==> src/rtl/cpu_pkg.sv <==
// Shared definitions for the accumulator CPU and its boot loader.
package cpu_pkg;

  localparam int unsigned ADDR_W    = 8;
  localparam int unsigned DATA_W    = 16;
  localparam int unsigned MEM_DEPTH = 256;

  typedef enum logic [2:0] {
    StIdle,
    StBase,
    StCount,
    StHi,
    StLo,
    StChk,
    StDone,
    StErr
  } ld_state_e;

endpackage

==> src/rtl/loader_ckadd.sv <==
// 8-bit wrapping checksum accumulator; clear has priority over enable.
module loader_ckadd (
  input  logic       clk_i,
  input  logic       rst_ni,
  input  logic       clr_i,
  input  logic       en_i,
  input  logic [7:0] byte_i,
  output logic [7:0] sum_o
);

  logic [7:0] sum_q, sum_d;

  always_comb begin
    sum_d = sum_q;
    if (clr_i) begin
      sum_d = 8'h00;
    end else if (en_i) begin
      sum_d = sum_q + byte_i;
    end
  end

  always_ff @(posedge clk_i or negedge rst_ni) begin
    if (!rst_ni) begin
      sum_q <= 8'h00;
    end else begin
      sum_q <= sum_d;
    end
  end

  assign sum_o = sum_q;

endmodule

==> src/rtl/prog_loader.sv <==
// Boot loader: parses a BASE/COUNT/words/CHK byte frame into memory writes, then releases the CPU.
module prog_loader
  import cpu_pkg::*;
(
  input  logic              clk_i,
  input  logic              rst_ni,
  input  logic              start_i,
  input  logic              in_valid_i,
  input  logic [7:0]        in_data_i,
  output logic              in_ready_o,
  output logic              mem_we_o,
  output logic [ADDR_W-1:0] mem_addr_o,
  output logic [DATA_W-1:0] mem_wdata_o,
  output logic              cpu_run_o,
  output logic              busy_o,
  output logic              done_o,
  output logic              err_o
);

  ld_state_e state_q, state_d;

  logic [ADDR_W-1:0] ptr_q, ptr_d;
  logic [8:0]        remaining_q, remaining_d;
  logic [7:0]        hi_q, hi_d;
  logic              mem_we_q, mem_we_d;
  logic [ADDR_W-1:0] mem_addr_q, mem_addr_d;
  logic [DATA_W-1:0] mem_wdata_q, mem_wdata_d;
  logic              done_q, done_d;
  logic              err_q, err_d;
  logic              run_q, run_d;

  logic       xfer;
  logic       start_ok;
  logic [7:0] sum;

  assign xfer     = in_valid_i && in_ready_o;
  assign start_ok = start_i && (state_q inside {StIdle, StDone, StErr});

  loader_ckadd u_ckadd (
    .clk_i  (clk_i),
    .rst_ni (rst_ni),
    .clr_i  (start_ok),
    .en_i   (xfer && (state_q != StChk)),
    .byte_i (in_data_i),
    .sum_o  (sum)
  );

  always_ff @(posedge clk_i or negedge rst_ni) begin
    if (!rst_ni) begin
      state_q <= StIdle;
    end else begin
      state_q <= state_d;
    end
  end

  always_comb begin
    state_d = state_q;
    unique case (state_q)
      StIdle, StDone, StErr: if (start_i) state_d = StBase;
      StBase:  if (xfer) state_d = StCount;
      StCount: if (xfer) state_d = StHi;
      StHi:    if (xfer) state_d = StLo;
      StLo:    if (xfer) state_d = (remaining_q == 9'd1) ? StChk : StHi;
      StChk:   if (xfer) state_d = (in_data_i == sum) ? StDone : StErr;
      default: state_d = StIdle;
    endcase
  end

  always_comb begin
    in_ready_o = state_q inside {StBase, StCount, StHi, StLo, StChk};
    busy_o     = in_ready_o;
  end

  always_comb begin
    ptr_d       = ptr_q;
    remaining_d = remaining_q;
    hi_d        = hi_q;
    mem_we_d    = 1'b0;
    mem_addr_d  = mem_addr_q;
    mem_wdata_d = mem_wdata_q;
    done_d      = done_q;
    err_d       = err_q;
    run_d       = run_q;
    if (start_ok) begin
      done_d      = 1'b0;
      err_d       = 1'b0;
      run_d       = 1'b0;
      remaining_d = 9'd0;
    end
    if (xfer) begin
      unique case (state_q)
        StBase:  ptr_d = in_data_i;
        // COUNT of zero encodes a full 256-word load
        StCount: remaining_d = (in_data_i == 8'h00) ? 9'd256 : {1'b0, in_data_i};
        StHi:    hi_d = in_data_i;
        StLo: begin
          mem_wdata_d = {hi_q, in_data_i};
          mem_addr_d  = ptr_q;
          mem_we_d    = 1'b1;
          ptr_d       = ptr_q + 1'b1;
          remaining_d = remaining_q - 9'd1;
        end
        StChk: begin
          done_d = (in_data_i == sum);
          err_d  = (in_data_i != sum);
          run_d  = (in_data_i == sum);
        end
        default: ;
      endcase
    end
  end

  always_ff @(posedge clk_i or negedge rst_ni) begin
    if (!rst_ni) begin
      ptr_q       <= '0;
      remaining_q <= '0;
      hi_q        <= '0;
      mem_we_q    <= 1'b0;
      mem_addr_q  <= '0;
      mem_wdata_q <= '0;
      done_q      <= 1'b0;
      err_q       <= 1'b0;
      run_q       <= 1'b0;
    end else begin
      ptr_q       <= ptr_d;
      remaining_q <= remaining_d;
      hi_q        <= hi_d;
      mem_we_q    <= mem_we_d;
      mem_addr_q  <= mem_addr_d;
      mem_wdata_q <= mem_wdata_d;
      done_q      <= done_d;
      err_q       <= err_d;
      run_q       <= run_d;
    end
  end

  assign mem_we_o    = mem_we_q;
  assign mem_addr_o  = mem_addr_q;
  assign mem_wdata_o = mem_wdata_q;
  assign done_o      = done_q;
  assign err_o       = err_q;
  assign cpu_run_o   = run_q;

endmodule

==> config.mk <==
export PLATFORM = ihp-sg13g2
export DESIGN_NAME = prog_loader
export DESIGN_NICKNAME = d
export VERILOG_FILES = /design/src/rtl/cpu_pkg.sv /design/src/rtl/loader_ckadd.sv /design/src/rtl/prog_loader.sv
export SDC_FILE = /design/constraint.sdc
export NUM_CORES = 1
export LEC_CHECK = 0
export BUFFER_PORTS_ARGS = -buffer_cell sg13g2_buf_2
export CORE_MARGIN = 24
export CORE_UTILIZATION = 45
export CTS_BUF_LIST = sg13g2_buf_8
export DETAILED_ROUTE_END_ITERATION = 6
export PLACE_DENSITY = 0.68
export SLEW_MARGIN = 20
export SYNTH_ARGS = -nofsm -noshare
export SYNTH_HDL_FRONTEND = slang
export SYNTH_SLANG_ARGS = --single-unit
==> constraint.sdc <==
create_clock -name clk_i -period 1.4 [get_ports clk_i]
set_clock_uncertainty 0.2 [all_clocks]
set_input_delay 0.07 -clock clk_i [delete_from_list [all_inputs] [get_ports clk_i]]
set_output_delay 0.07 -clock clk_i [all_outputs]
set_load 0.05 [all_outputs]
==> summary.md, run 1 <==
| Metric | Value |
|---|---|
| Simple-gate share of the synthesized area | 18.4% |
| Setup ws final | -0.141 ns |
| CTS tree | built |
| First-pass GRT wire length | 19.6 mm |
| Vias per cell | 5.99 |
| Net Sw Power | around 2.7 mW |
| Post-synthesis mux area share | ~8.8% |
| Top post-synthesis cells by area | dfrbpq_1 (50%), mux2_1 (7.8%), o21ai_1 (6.7%) |
| Cell Chain, Critical Path | a22oi_1, or3_1, nand3_1, a221oi_1, or2_2, mux2_2, or4_1 |
| Status | finished, violations left |
| Row cnt | 30 |
| Drt initial violations | 208 |
| Initial Utilization | 47.0% |
| Slowest CP cell | a221oi_1 |
| Critical Path End Type | register |
| Reg2reg end | u_ckadd.sum_o[7] |
| Post-DP Area | 6940 um2 |
| Die Width | between 150 and 200 um |
| Logic pwr share | a little over a third |
| DRT Pass-1 Iters | 4 |
| Max Cap Viol | 0 |
| Initial antenna violation count | 0 |
| Core area | ~13,000 um2 |
| Slowest cell delay on critical path | 0.22 ns |
| Layout Cell Area excl Fill | 7620 um2 |
| GRT Overall Usage | just over 6% |
| Total gr overflow | 0 |
| Int Pwr | 5.79 mW |
| XOR/XNOR share of the synthesized area | 2.32% |
| Syn nets | roughly 380 |
| Num CTS Buffers | 17 |
| Worst-Skew Late Latency | between 0.2 and 0.25 ns |
| Largest net degree at the start of global routing | 17 |
| Clock Power Share | between 15 and 20% |
| Metal2 WL | roughly 6.5 mm |
| Vias | roughly 3,000 |
| Net total in the final layout | roughly 500 |
| Post-synth top area share | 50.1% |
| DIE AREA | between 20,000 and 30,000 um2 |
| FF-to-FF Start | u_ckadd.sum_o[1] |
| H-tree depth | 4 |
| CP Max Fanout | 3 |
| Largest family of logic cells by synthesized area | simple AND/OR/NAND/NOR gates |
| Worst Tran Pin Value | between 0.2 and 0.25 ns |
| I/O pins | 42 |
| Max clock buf depth | 2 |
| Cell variety after synth | 31 |
| Most frequent cell after synthesis | dfrbpq_1 |
| Power per cell area | roughly 1100 nW/um2 |
| Final min period | between 1.5 and 2 ns |
| CTS Sinks | 64 |
| R2R setup slack | -0.14 ns |
| Number of setup violations in the final report | 1 |
| Complex-gate fraction of the synthesized area | ~14% |
| RSZ-0062 raised after global routing | yes |
| Vias in the first global route | about 3,100 |
| Max transition margin | 90.5% |
| CP endpoint | u_ckadd.sum_o[7] |
| Metal4 routed WL | about 280 um |
| Synthesized area per cell | approximately 17 um2 |
| Max-fanout violation count | 1 |
| Worst path arrival time | roughly 1.4 ns |
| Main synth FF type | dfrbpq_1 |
| Hold crit path type | in -> reg |
| DRT antenna net count | 0 |
| # fillers | just over 700 |
| Yosys top cell by area | dfrbpq_1 |
| Fin util | between 50% and 60% |
| Ys Warns | 1 |
| VDD IR max | 0.0123 V |
| Final Cycle Share | 110% |
| Fmax | about 650 MHz |
| Fin. max-slew vios | 0 |
| # port buffers | roughly 40 |
| Share of layout cells above drive strength 1 | approximately 19% |
| Clk root buf | buf_8 |
| Post-DP HPWL | between 9 and 10 mm |
| Post-Synthesis Cells | about 370 |
| Final hold vios | 0 |
| Violated checks | fanout limit, setup timing |
| Antenna Cells | 0 |
| Share of power burned in registers | 46.5% |
| Post-DR wirelength/cell | 24.4 um |
| #FFs+latches synth | between 60 and 70 |
| Startpoint types | register |
| Residual DRC | 0 |
| Synth Cell Area | approximately 6300 um2 |
| Area Growth Syn to Fin | 21.8% |
| GP Congestion | 0.474 |
| Seq/Total Area, Yosys | between 50% and 60% |
| Detailed-route wire length | approximately 12 mm |
| Top cells by count, synth | dfrbpq_1 (64), nand2_1 (50), o21ai_1 (46) |
| Setup crit start | u_ckadd.sum_o[1] |
| TAP cells | 0 |
| Setup Crit Path Kind | reg -> reg |
| Worst EP required | 1.30 ns |
| Pleak | a little over 400 nW |
| DIE HEIGHT | ~170 um |
| R2R cell count | 7 |
| Metal3 WL | approximately 5.4 mm |
| Reg clk slew, reported paths | around 0.03 ns |
| Switching part of the total power | about a third |
==> cells in the final DEF (no fill, tap or decap), types with 5 or more instances in the layout <==
cell / n
nand2_1: 47
buf_4: 5
a22oi_1: 10
buf_8: 20
dlygate4sd3_1: 8
dfrbpq_1: 62
inv_1: 31
xor2_1: 6
nor2b_1: 7
or2_1: 8
nor3_1: 9
nor2_1: 25
a21o_1: 8
a221oi_1: 10
buf_2: 53
a21oi_1: 11
nand3_1: 12
o21ai_1: 46
buf_1: 54
mux2_1: 27
==> logic make-up (layout without fill, tap and decap cells) <==
logic type / after synthesis / count (layout)
AO/OA/AOI/OAI: 86 / 86
XOR/XNOR: 10 / 10
buffers and inverters: 38 / 171
flip-flops: 64 / 64
multiplexers: 30 / 30
AND/OR/NAND/NOR: 138 / 138
==> through the flow <==
| step | std cells | hold slack [ns] | setup slack, ns | power [mW] | TNS [ns] |
|---|---|---|---|---|---|
| 4_1_cts | 499 | 0.00153 | -0.136 | 8.46 | -0.136 |
| 6_report | 499 | 0.000733 | -0.141 | 8.48 | -0.141 |
| 5_1_grt | 499 | 0.0253 | -0.212 | 8.94 | -0.322 |
| 3_5_place_dp | 457 | 0.0760 | -0.139 | 6.94 | -0.139 |
| 3_3_place_gp | 457 | 0.0732 | -0.0682 | 6.86 | -0.0682 |
| 2_1_floorplan | 366 | -0.0330 | -0.00145 | 6.00 | -0.00145 |
==> power groups by stage <==
| stage | registers, mW | clock network (mW) | logic, mW |
|---|---|---|---|
| finish | 3.95 | 1.47 | 3.06 |
| floorplan | 4.43 | 0 | 1.57 |
| global placement | 3.94 | 0 | 2.92 |
| global route | 4.03 | 1.58 | 3.34 |
| CTS | 3.95 | 1.50 | 3.01 |
| detailed placement | 3.97 | 0 | 2.97 |
==> how the worst min path moves through the flow <==
stage                              start              to  depth (start not counted)
after floorplan                   rst_ni       cpu_run_o                          0
after global placement     mem_addr_o[4]   mem_addr_o[4]                          2
after detailed placement  mem_wdata_o[7]  mem_wdata_o[7]                          2
after CTS                     in_valid_i           err_o                          5
after global routing        in_data_i[1]         hi_q[1]                          3
final                         in_valid_i  remaining_q[5]                          4
==> sequential cells by signal (all words and copies together) (netlist names) <==
| signal | flops |
|---|---|
| mem_wdata_o | 16 |
| remaining_q | 9 |
| hi_q | 8 |
| mem_addr_o | 8 |
| ptr_q | 8 |
| u_ckadd.sum_o | 8 |
| state_q | 3 |
| cpu_run_o | 1 |
| done_o | 1 |
| err_o | 1 |
| mem_we_o | 1 |
==> repair_timing <==
| item | in CTS | in global routing |
|---|---|---|
| hold endpoints to repair | 14 | 0 |
| setup endpoints to repair | 1 | 16 |
| pin swaps | 3 | 7 |
| setup buffers | 2 | 1 |
| gates resized for setup | 0 | 16 |
| hold buffers | 8 | 0 |
==> cell type report <==
type | count | area [um2] | share of cell area, %
inverters | 16 | 87.1 | 1.14
clock buffers | 17 | 401 | 5.26
flip-flops and latches | 64 | 3140 | 41.2
multi-input cells | 264 | 2770 | 36.3
repair buffers | 123 | 1150 | 15.0
clock inverters | 15 | 81.6 | 1.07
==> worst max-delay path, delay by kind of cell (launching register included) <==
| family | cells | cell delay, ns |
|---|---|---|
| AOI/OAI and AO/OA | 2 | 0.32 |
| DFF | 1 | 0.19 |
| and+or+nand+nor | 4 | 0.53 |
| muxes | 1 | 0.17 |
==> per-layer routing <==
| metal | GRT usage [%] | vias up | share of wire, % |
|---|---|---|---|
| Metal4 | 0 | 0 | 2.3 |
| Metal1 | - | 1577 | - |
| Metal3 | 9.72 | 56 | 44 |
| Metal2 | 15.4 | 1356 | 53 |
| Metal5 | 0 | - | 0 |
Note: power is estimated with default switching activity, not from simulation.
==> inputs of run 2 (changes only) <==
Settings changed: CORE_UTILIZATION 45 to 35, MAX_ROUTING_LAYER set to Metal4, PLACE_DENSITY 0.68 to not set.
==> summary.md, run 2 (same netlist as run 1, synthesis figures left out) <==
| Metric | Value |
|---|---|
| Setup ws final | -0.0839 ns (was -0.141 ns) |
| H-tree depth | 4 (unchanged) |
| Largest net degree at the start of global routing | 17 (unchanged) |
| Switching part of the total power | 31.9% (was 31.7%) |
| FF-to-FF Start | u_ckadd.sum_o[1] (unchanged) |
| Worst Tran Pin Value | 0.254 ns (was 0.239 ns) |
| Critical Path End Type | register (unchanged) |
| Power per cell area | 1110 nW/um2 (about the same) |
| Number of setup violations in the final report | 1 (unchanged) |
| Setup Crit Path Kind | reg -> reg (unchanged) |
| Antenna Cells | 0 (unchanged) |
| Vias per cell | 6.08 (was 5.99) |
| Detailed-route wire length | 12.9 mm (was 12.2 mm) |
| Final min period | 1.48 ns (was 1.54 ns) |
| CP Max Fanout | 3 (unchanged) |
| Layout Cell Area excl Fill | 7720 um2 (was 7620 um2) |
| Status | finished, violations left (unchanged) |
| Violated checks | fanout limit, setup timing (unchanged) |
| Worst path arrival time | 1.39 ns (was 1.44 ns) |
| Max clock buf depth | 2 (unchanged) |
| Most frequent cells in the layout | dfrbpq_1 (60), buf_2 (55), buf_1 (50), nand2_1 (49), o21ai_1 (46) (was dfrbpq_1 (62), buf_1 (54), buf_2 (53), nand2_1 (47), o21ai_1 (46)) |
| Post-DP HPWL | 9.55 mm (was 9.34 mm) |
| Residual DRC | 0 (unchanged) |
| WHS Path Cells | 3 (was 4) |
| Hold crit path type | in -> reg (unchanged) |
| DIE AREA | 33,000 um2 (was 27,500 um2) |
| Final hold vios | 0 (unchanged) |
| R2R setup slack | -0.08 ns (was -0.14 ns) |
| Reg clk slew, reported paths | 0.03 ns (about the same) |
| Row cnt | 34 (was 30) |
| R2R cell count | 7 (unchanged) |
| Slowest CP cell | dfrbpq_2 (was a221oi_1) |
| # port buffers | 41 (unchanged) |
| Slowest cell delay on critical path | 0.19 ns (was 0.22 ns) |
| Max Cap Viol | 0 (unchanged) |
| Post-DP Area | 6930 um2 (was 6940 um2) |
| Fin util | 45.0% (was 57.2%) |
| Most common cell after layout, fill and taps aside | dfrbpq_1 (unchanged) |
| Final Cycle Share | 106% (was 110%) |
| I/O pins | 42 (unchanged) |
| Clk root buf | buf_8 (unchanged) |
| Post-DR wirelength/cell | 25.6 um (was 24.4 um) |
| Net total in the final layout | 502 (was 498) |
| Logic pwr share | 36.3% (was 36.1%) |
| CTS tree | built (unchanged) |
| Die Width | 182 um (was 166 um) |
| DRT Pass-1 Iters | 4 (unchanged) |
| Area Growth Syn to Fin | 23.2% (was 21.8%) |
| Core area | 17,100 um2 (was 13,300 um2) |
| Total gr overflow | 0 (unchanged) |
| Total Power | 8.54 mW (was 8.48 mW) |
| Worst-Skew Late Latency | 0.23 ns (was 0.22 ns) |
| Hold_sp | in_data_i[7] (was in_valid_i) |
| Fin Setup TNS | -0.0839 ns (was -0.141 ns) |
| Reg2reg end | u_ckadd.sum_o[7] (unchanged) |
| Net Sw Power | 2.73 mW (was 2.69 mW) |
| First-pass GRT wire length | 20.2 mm (was 19.6 mm) |
| Num CTS Buffers | 17 (unchanged) |
| CTS Sinks | 64 (unchanged) |
| Pleak | 632 nW (was 405 nW) |
| GP Congestion | 0.614 (was 0.474) |
| VDD IR max | 0.00884 V (was 0.0123 V) |
| Initial antenna violation count | 0 (unchanged) |
| Clock Power Share | 17.5% (was 17.4%) |
| Initial Utilization | 36.5% (was 47.0%) |
| DRT antenna net count | 0 (unchanged) |
| Vias | 3,057 (was 2,989) |
| Share of layout cells above drive strength 1 | 20.3% (was 19.2%) |
| Fin. max-slew vios | 0 (unchanged) |
| Fmax | 674 MHz (was 649 MHz) |
| RSZ-0062 raised after global routing | yes (unchanged) |
| Int Pwr | 5.81 mW (was 5.79 mW) |
| Worst Hold End | u_ckadd.sum_o[7] (was remaining_q[5]) |
| Vias in the first global route | 3,098 (was 3,085) |
| Drt initial violations | 88 (was 208) |
| Startpoint types | register (unchanged) |
| Max reg flops | 16 (unchanged) |
| Worst EP required | 1.31 ns (was 1.30 ns) |
| TAP cells | 0 (unchanged) |
| Share of power burned in registers | 46.2% (was 46.5%) |
| Cell Chain, Critical Path | a22oi_1, or3_1, nand3_1, a221oi_1, or2_2, mux2_2, or4_1 (unchanged) |
| DIE HEIGHT | 182 um (was 166 um) |
| Max transition margin | 89.9% (was 90.5%) |
| GRT Overall Usage | 7.46% (was 6.12%) |
| Max-fanout violation count | 1 (unchanged) |
run 2: how the worst max path moves through the flow:
stage	from	to	slack [ns]	cells past startpoint
5_1_grt	u_ckadd.sum_o[1]	u_ckadd.sum_o[7]	-0.15	7
2_1_floorplan	u_ckadd.sum_o[1]	u_ckadd.sum_o[7]	-0.001	7
4_1_cts	u_ckadd.sum_o[1]	u_ckadd.sum_o[7]	-0.07	7
3_5_place_dp	u_ckadd.sum_o[1]	u_ckadd.sum_o[7]	-0.07	7
3_3_place_gp	u_ckadd.sum_o[1]	u_ckadd.sum_o[7]	-0.05	7
6_report	u_ckadd.sum_o[1]	u_ckadd.sum_o[7]	-0.08	7
run 2: final cells by class:
type / count / area [um2]
clock buffers: 17 / 401
flip-flops and latches: 64 / 3140
multi-input cells: 264 / 2770
repair buffers: 127 / 1240
clock inverters: 15 / 81.6
inverters: 16 / 87.1
fillers: 1048 / 9430
run 2: repair_timing:
action                                  4_1_cts  5_1_grt
setup buffers                                 2        4
endpoints found under the setup margin        2       21
pin swaps                                     3       11
gates resized for setup                       2       17
hold buffers                                 11        0
endpoints found under the hold margin        19        0
run 2: layer usage:
| layer | routed length (um) | up-vias | share of wire, % | GRT usage [%] |
|---|---|---|---|---|
| Metal5 | 0 | - | 0 | - |
| Metal2 | 6690 | 1408 | 52 | 13.2 |
| Metal4 | 357 | 0 | 2.8 | 0 |
| Metal1 | - | 1584 | - | - |
| Metal3 | 5830 | 65 | 45 | 8.79 |
run 2: critical path: cells and delay by family, from the launching register on:
kind               cells  cell delay [ns]
and+or+nand+nor        4             0.52
AOI/OAI and AO/OA      2             0.26
DFF                    1             0.19
muxes                  1             0.18
run 2: power by group through the flow:
stage | Clock (mW) | Sequential, mW | Combinational, mW
floorplan | 0 | 4.43 | 1.57
global placement | 0 | 3.94 | 2.91
detailed placement | 0 | 3.96 | 2.96
CTS | 1.52 | 3.94 | 3.02
global route | 1.59 | 4.02 | 3.37
finish | 1.49 | 3.95 | 3.10
run 2: through the flow:
stage	hold WS, ns	std cells	worst slack (ns)
after floorplan	-0.0330	366	-0.00145
after global placement	0.0729	454	-0.0478
after detailed placement	0.0784	454	-0.0684
after CTS	0.00261	499	-0.0743
after global routing	0.0349	503	-0.152
final	0.00453	503	-0.0839
==> inputs of run 3 (changes only) <==
--- a/config.mk
+++ b/config.mk
@@ -16,2 +16,3 @@
 export SYNTH_HDL_FRONTEND = slang
+export SYNTH_HIERARCHICAL = 1
 export SYNTH_SLANG_ARGS = --single-unit
==> constraint.sdc (replaced) <==
create_clock -name clk_i -period 1.4 [get_ports clk_i]
set_clock_uncertainty 0.2 [all_clocks]
set_input_delay 0.14 -clock clk_i [delete_from_list [all_inputs] [get_ports clk_i]]
set_output_delay 0.14 -clock clk_i [all_outputs]
set_load 0.05 [all_outputs]
==> summary.md, run 3 <==
| Metric | Value |
|---|---|
| Number of setup violations in the final report | 0 (was 1) |
| Seq/Total Area, Yosys | 50.7% (was 50.1%) |
| CTS tree | built (unchanged) |
| Worst EP required | 1.29 ns (was 1.31 ns) |
| Residual DRC | 0 (unchanged) |
| DIE AREA | 32,700 um2 (was 33,000 um2) |
| GRT Overall Usage | 6.94% (was 7.46%) |
| Most common cell after layout, fill and taps aside | dfrbpq_1 (unchanged) |
| Metal3 usage | 8.73% (was 8.79%) |
| Reg2reg end | u_ckadd/sum_o[4] (was u_ckadd.sum_o[7]) |
| Initial antenna violation count | 0 (unchanged) |
| TAP cells | 0 (unchanged) |
| Cell variety after synth | 37 (was 31) |
| Final hold vios | 0 (unchanged) |
| Total gr overflow | 0 (unchanged) |
| Most frequent cells in the layout | dfrbpq_1 (61), buf_2 (48), buf_1 (45), mux2_1 (36), nor2_1 (32) (was dfrbpq_1 (60), buf_2 (55), buf_1 (50), nand2_1 (49), o21ai_1 (46)) |
| Power per cell area | 1110 nW/um2 (about the same) |
| # port buffers | 41 (unchanged) |
| Row cnt | 34 (unchanged) |
| Setup Crit Path Kind | in -> reg (was reg -> reg) |
| FF-to-FF Start | state_q[1] (was u_ckadd.sum_o[1]) |
| Vias in the first global route | 2,932 (was 3,098) |
| DIE HEIGHT | 181 um (was 182 um) |
| Setup ws final | 0.0502 ns (was -0.0839 ns) |
| Violated checks | fanout limit (was fanout limit, setup timing) |
| RSZ-0062 raised after global routing | yes (unchanged) |
| Final Cycle Share | 96.4% (was 106%) |
| Hold_sp | in_valid_i (was in_data_i[7]) |
| Vias per cell | 6.23 (was 6.08) |
| R2R cell count | 9 (was 7) |
| Detailed-route wire length | 11.8 mm (was 12.9 mm) |
| Post-DR wirelength/cell | 26.1 um (was 25.6 um) |
| Most frequent cell after synthesis | dfrbpq_1 (unchanged) |
| Hold Slack | 0.0102 ns (was 0.00453 ns) |
| Ys Warns | 4 (was 1) |
| # fillers | 1,014 (was 1,048) |
| Worst-Skew Late Latency | 0.22 ns (was 0.23 ns) |
| Num CTS Buffers | 17 (unchanged) |
| Max clock buf depth | 2 (unchanged) |
| Post-Layout Cell Count | 453 (was 503) |
| Largest net degree at the start of global routing | 17 (unchanged) |
| Main synth FF type | dfrbpq_1 (unchanged) |
| CTS Sinks | 64 (unchanged) |
| Top cells by count, synth | dfrbpq_1 (64), mux2_1 (36), nor2_1 (32) (was dfrbpq_1 (64), nand2_1 (50), o21ai_1 (46)) |
| Synth Cell Area | 6180 um2 (was 6260 um2) |
| VDD IR max | 0.0128 V (was 0.00884 V) |
| I/O pins | 42 (unchanged) |
| Placed Instances | 423 (was 454) |
| Hold crit path type | in -> reg (unchanged) |
| Worst path arrival time | 1.24 ns (was 1.39 ns) |
| Reg clk slew, reported paths | 0.03 ns (about the same) |
| Status | finished, violations left (unchanged) |
| Antenna Cells | 0 (unchanged) |
| Fmax | 741 MHz (was 674 MHz) |
| First-pass GRT wire length | 19.0 mm (was 20.2 mm) |
| Metal4 Resource Use GR | 0% (unchanged) |
| Final min period | 1.35 ns (was 1.48 ns) |
| DRT Pass-1 Iters | 4 (unchanged) |
| Max Cap Viol | 0 (unchanged) |
| Post-synth top area share | 50.7% (was 50.1%) |
| Register Area | 3140 um2 (about the same) |
| Core area | 17,000 um2 (was 17,100 um2) |
| Post-DP HPWL | 9.02 mm (was 9.55 mm) |
| Worst Tran Pin Value | 0.289 ns (was 0.254 ns) |
| Synthesized area per cell | 18.0 um2 (was 17.1 um2) |
| Max reg flops | 16 (unchanged) |
| R2R setup slack | 0.06 ns (was -0.08 ns) |
| Max transition margin | 88.5% (was 89.9%) |
| H-tree depth | 4 (unchanged) |
| Die Width | 181 um (was 182 um) |
| Drt initial violations | 136 (was 88) |
| Net total in the final layout | 467 (was 502) |
| Initial Utilization | 36.3% (was 36.5%) |
| GP Congestion | 0.612 (was 0.614) |
| GR peak layer | Metal2 (unchanged) |
| Vias | 2,823 (was 3,057) |
| Total Power | 8.31 mW (was 8.54 mW) |
| Post-Synthesis Cells | 344 (was 366) |
| Share of layout cells above drive strength 1 | 22.1% (was 20.3%) |
| Syn nets | 356 (was 378) |
| Fin util | 43.9% (was 45.0%) |
| Worst Hold End | state_q[1] (was u_ckadd.sum_o[7]) |
| Area Growth Syn to Fin | 20.9% (was 23.2%) |
| Area occupied by multi-input gates | 2820 um2 (was 2770 um2) |
| DRT antenna net count | 0 (unchanged) |
| Dpl ws | 0.0232 ns (was -0.0684 ns) |
| Metal2 Resource Use GR | 11.6% (was 13.2%) |
| Max-fanout violation count | 1 (unchanged) |
| Clk root buf | buf_8 (unchanged) |
| CP Max Fanout | 8 (was 3) |
| Startpoint types | input port (was register) |
| Fin. max-slew vios | 0 (unchanged) |
| #FFs+latches synth | 64 (unchanged) |
| Top post-synthesis cells by area | dfrbpq_1 (51%), mux2_1 (11%), nor2_1 (3.8%) (was dfrbpq_1 (50%), mux2_1 (7.8%), o21ai_1 (6.7%)) |
| Pleak | 646 nW (was 632 nW) |
| WHS Path Cells | 4 (was 3) |
| Yosys top cell by area | dfrbpq_1 (unchanged) |
| Critical Path End Type | register (unchanged) |
==> run 3: cell type report <==
class | instances | area share (%)
multi-input cells | 253 | 37.7
flip-flops and latches | 64 | 42.0
inverters | 12 | 0.922
clock buffers | 17 | 5.36
repair buffers | 107 | 14.0
==> run 3: critical path: stages <==
cell	delay (ns)
dlygate4sd3_1	0.43
mux2_1	0.15
a221oi_1	0.20
buf_8	0.14
buf_1	0.07
o21ai_1	0.06
o21ai_1	0.05
==> run 3: repair_timing <==
item                                    in CTS  in global routing
hold buffers                                 4                  0
setup buffers                                0                 10
gates resized for setup                      0                  8
endpoints found under the setup margin       0                 36
hold endpoints to repair                     7                  0
==> run 3: power breakdown <==
group          switching [mW]  internal, mW
sequential              0.388          3.61
combinational            1.66          1.28
clock                   0.497         0.880
total                    2.55          5.76
==> run 3: kinds of logic (layout without fill, tap and decap cells) <==
logic type / Yosys count / in the layout / share of synthesized area [%]
buffers and inverters: 27 / 136 / 4.20
xor gates and xnor gates: 16 / 16 / 3.76
DFF: 64 / 64 / 50.7
AOI/OAI and AO/OA: 70 / 70 / 11.7
and+or+nand+nor: 131 / 131 / 19.0
muxes: 36 / 36 / 10.6
==> run 3: per-layer routing <==
metal	up-vias	routed length (um)	share of wire [%]
Metal4	0	207	1.7
Metal2	1304	6120	52
Metal1	1472	-	-
Metal3	47	5510	47
Metal5	-	0	0
==> run 3: worst max-delay path by stage <==
stage,from,endpoint
final,start_i,remaining_q[8]
after global routing,state_q[1],u_ckadd/sum_o[4]
after CTS,state_q[0],u_ckadd/sum_o[7]
after detailed placement,state_q[0],u_ckadd/sum_o[7]
after global placement,state_q[0],u_ckadd/sum_o[7]
after floorplan,state_q[1],u_ckadd/sum_o[7]
==> run 3: per-stage QoR <==
step	area (um2)	TNS (ns)
floorplan	6240	-0.0123
global placement	6890	0
detailed placement	6890	0
CTS	7360	0
global route	7480	-0.00700
finish	7480	0
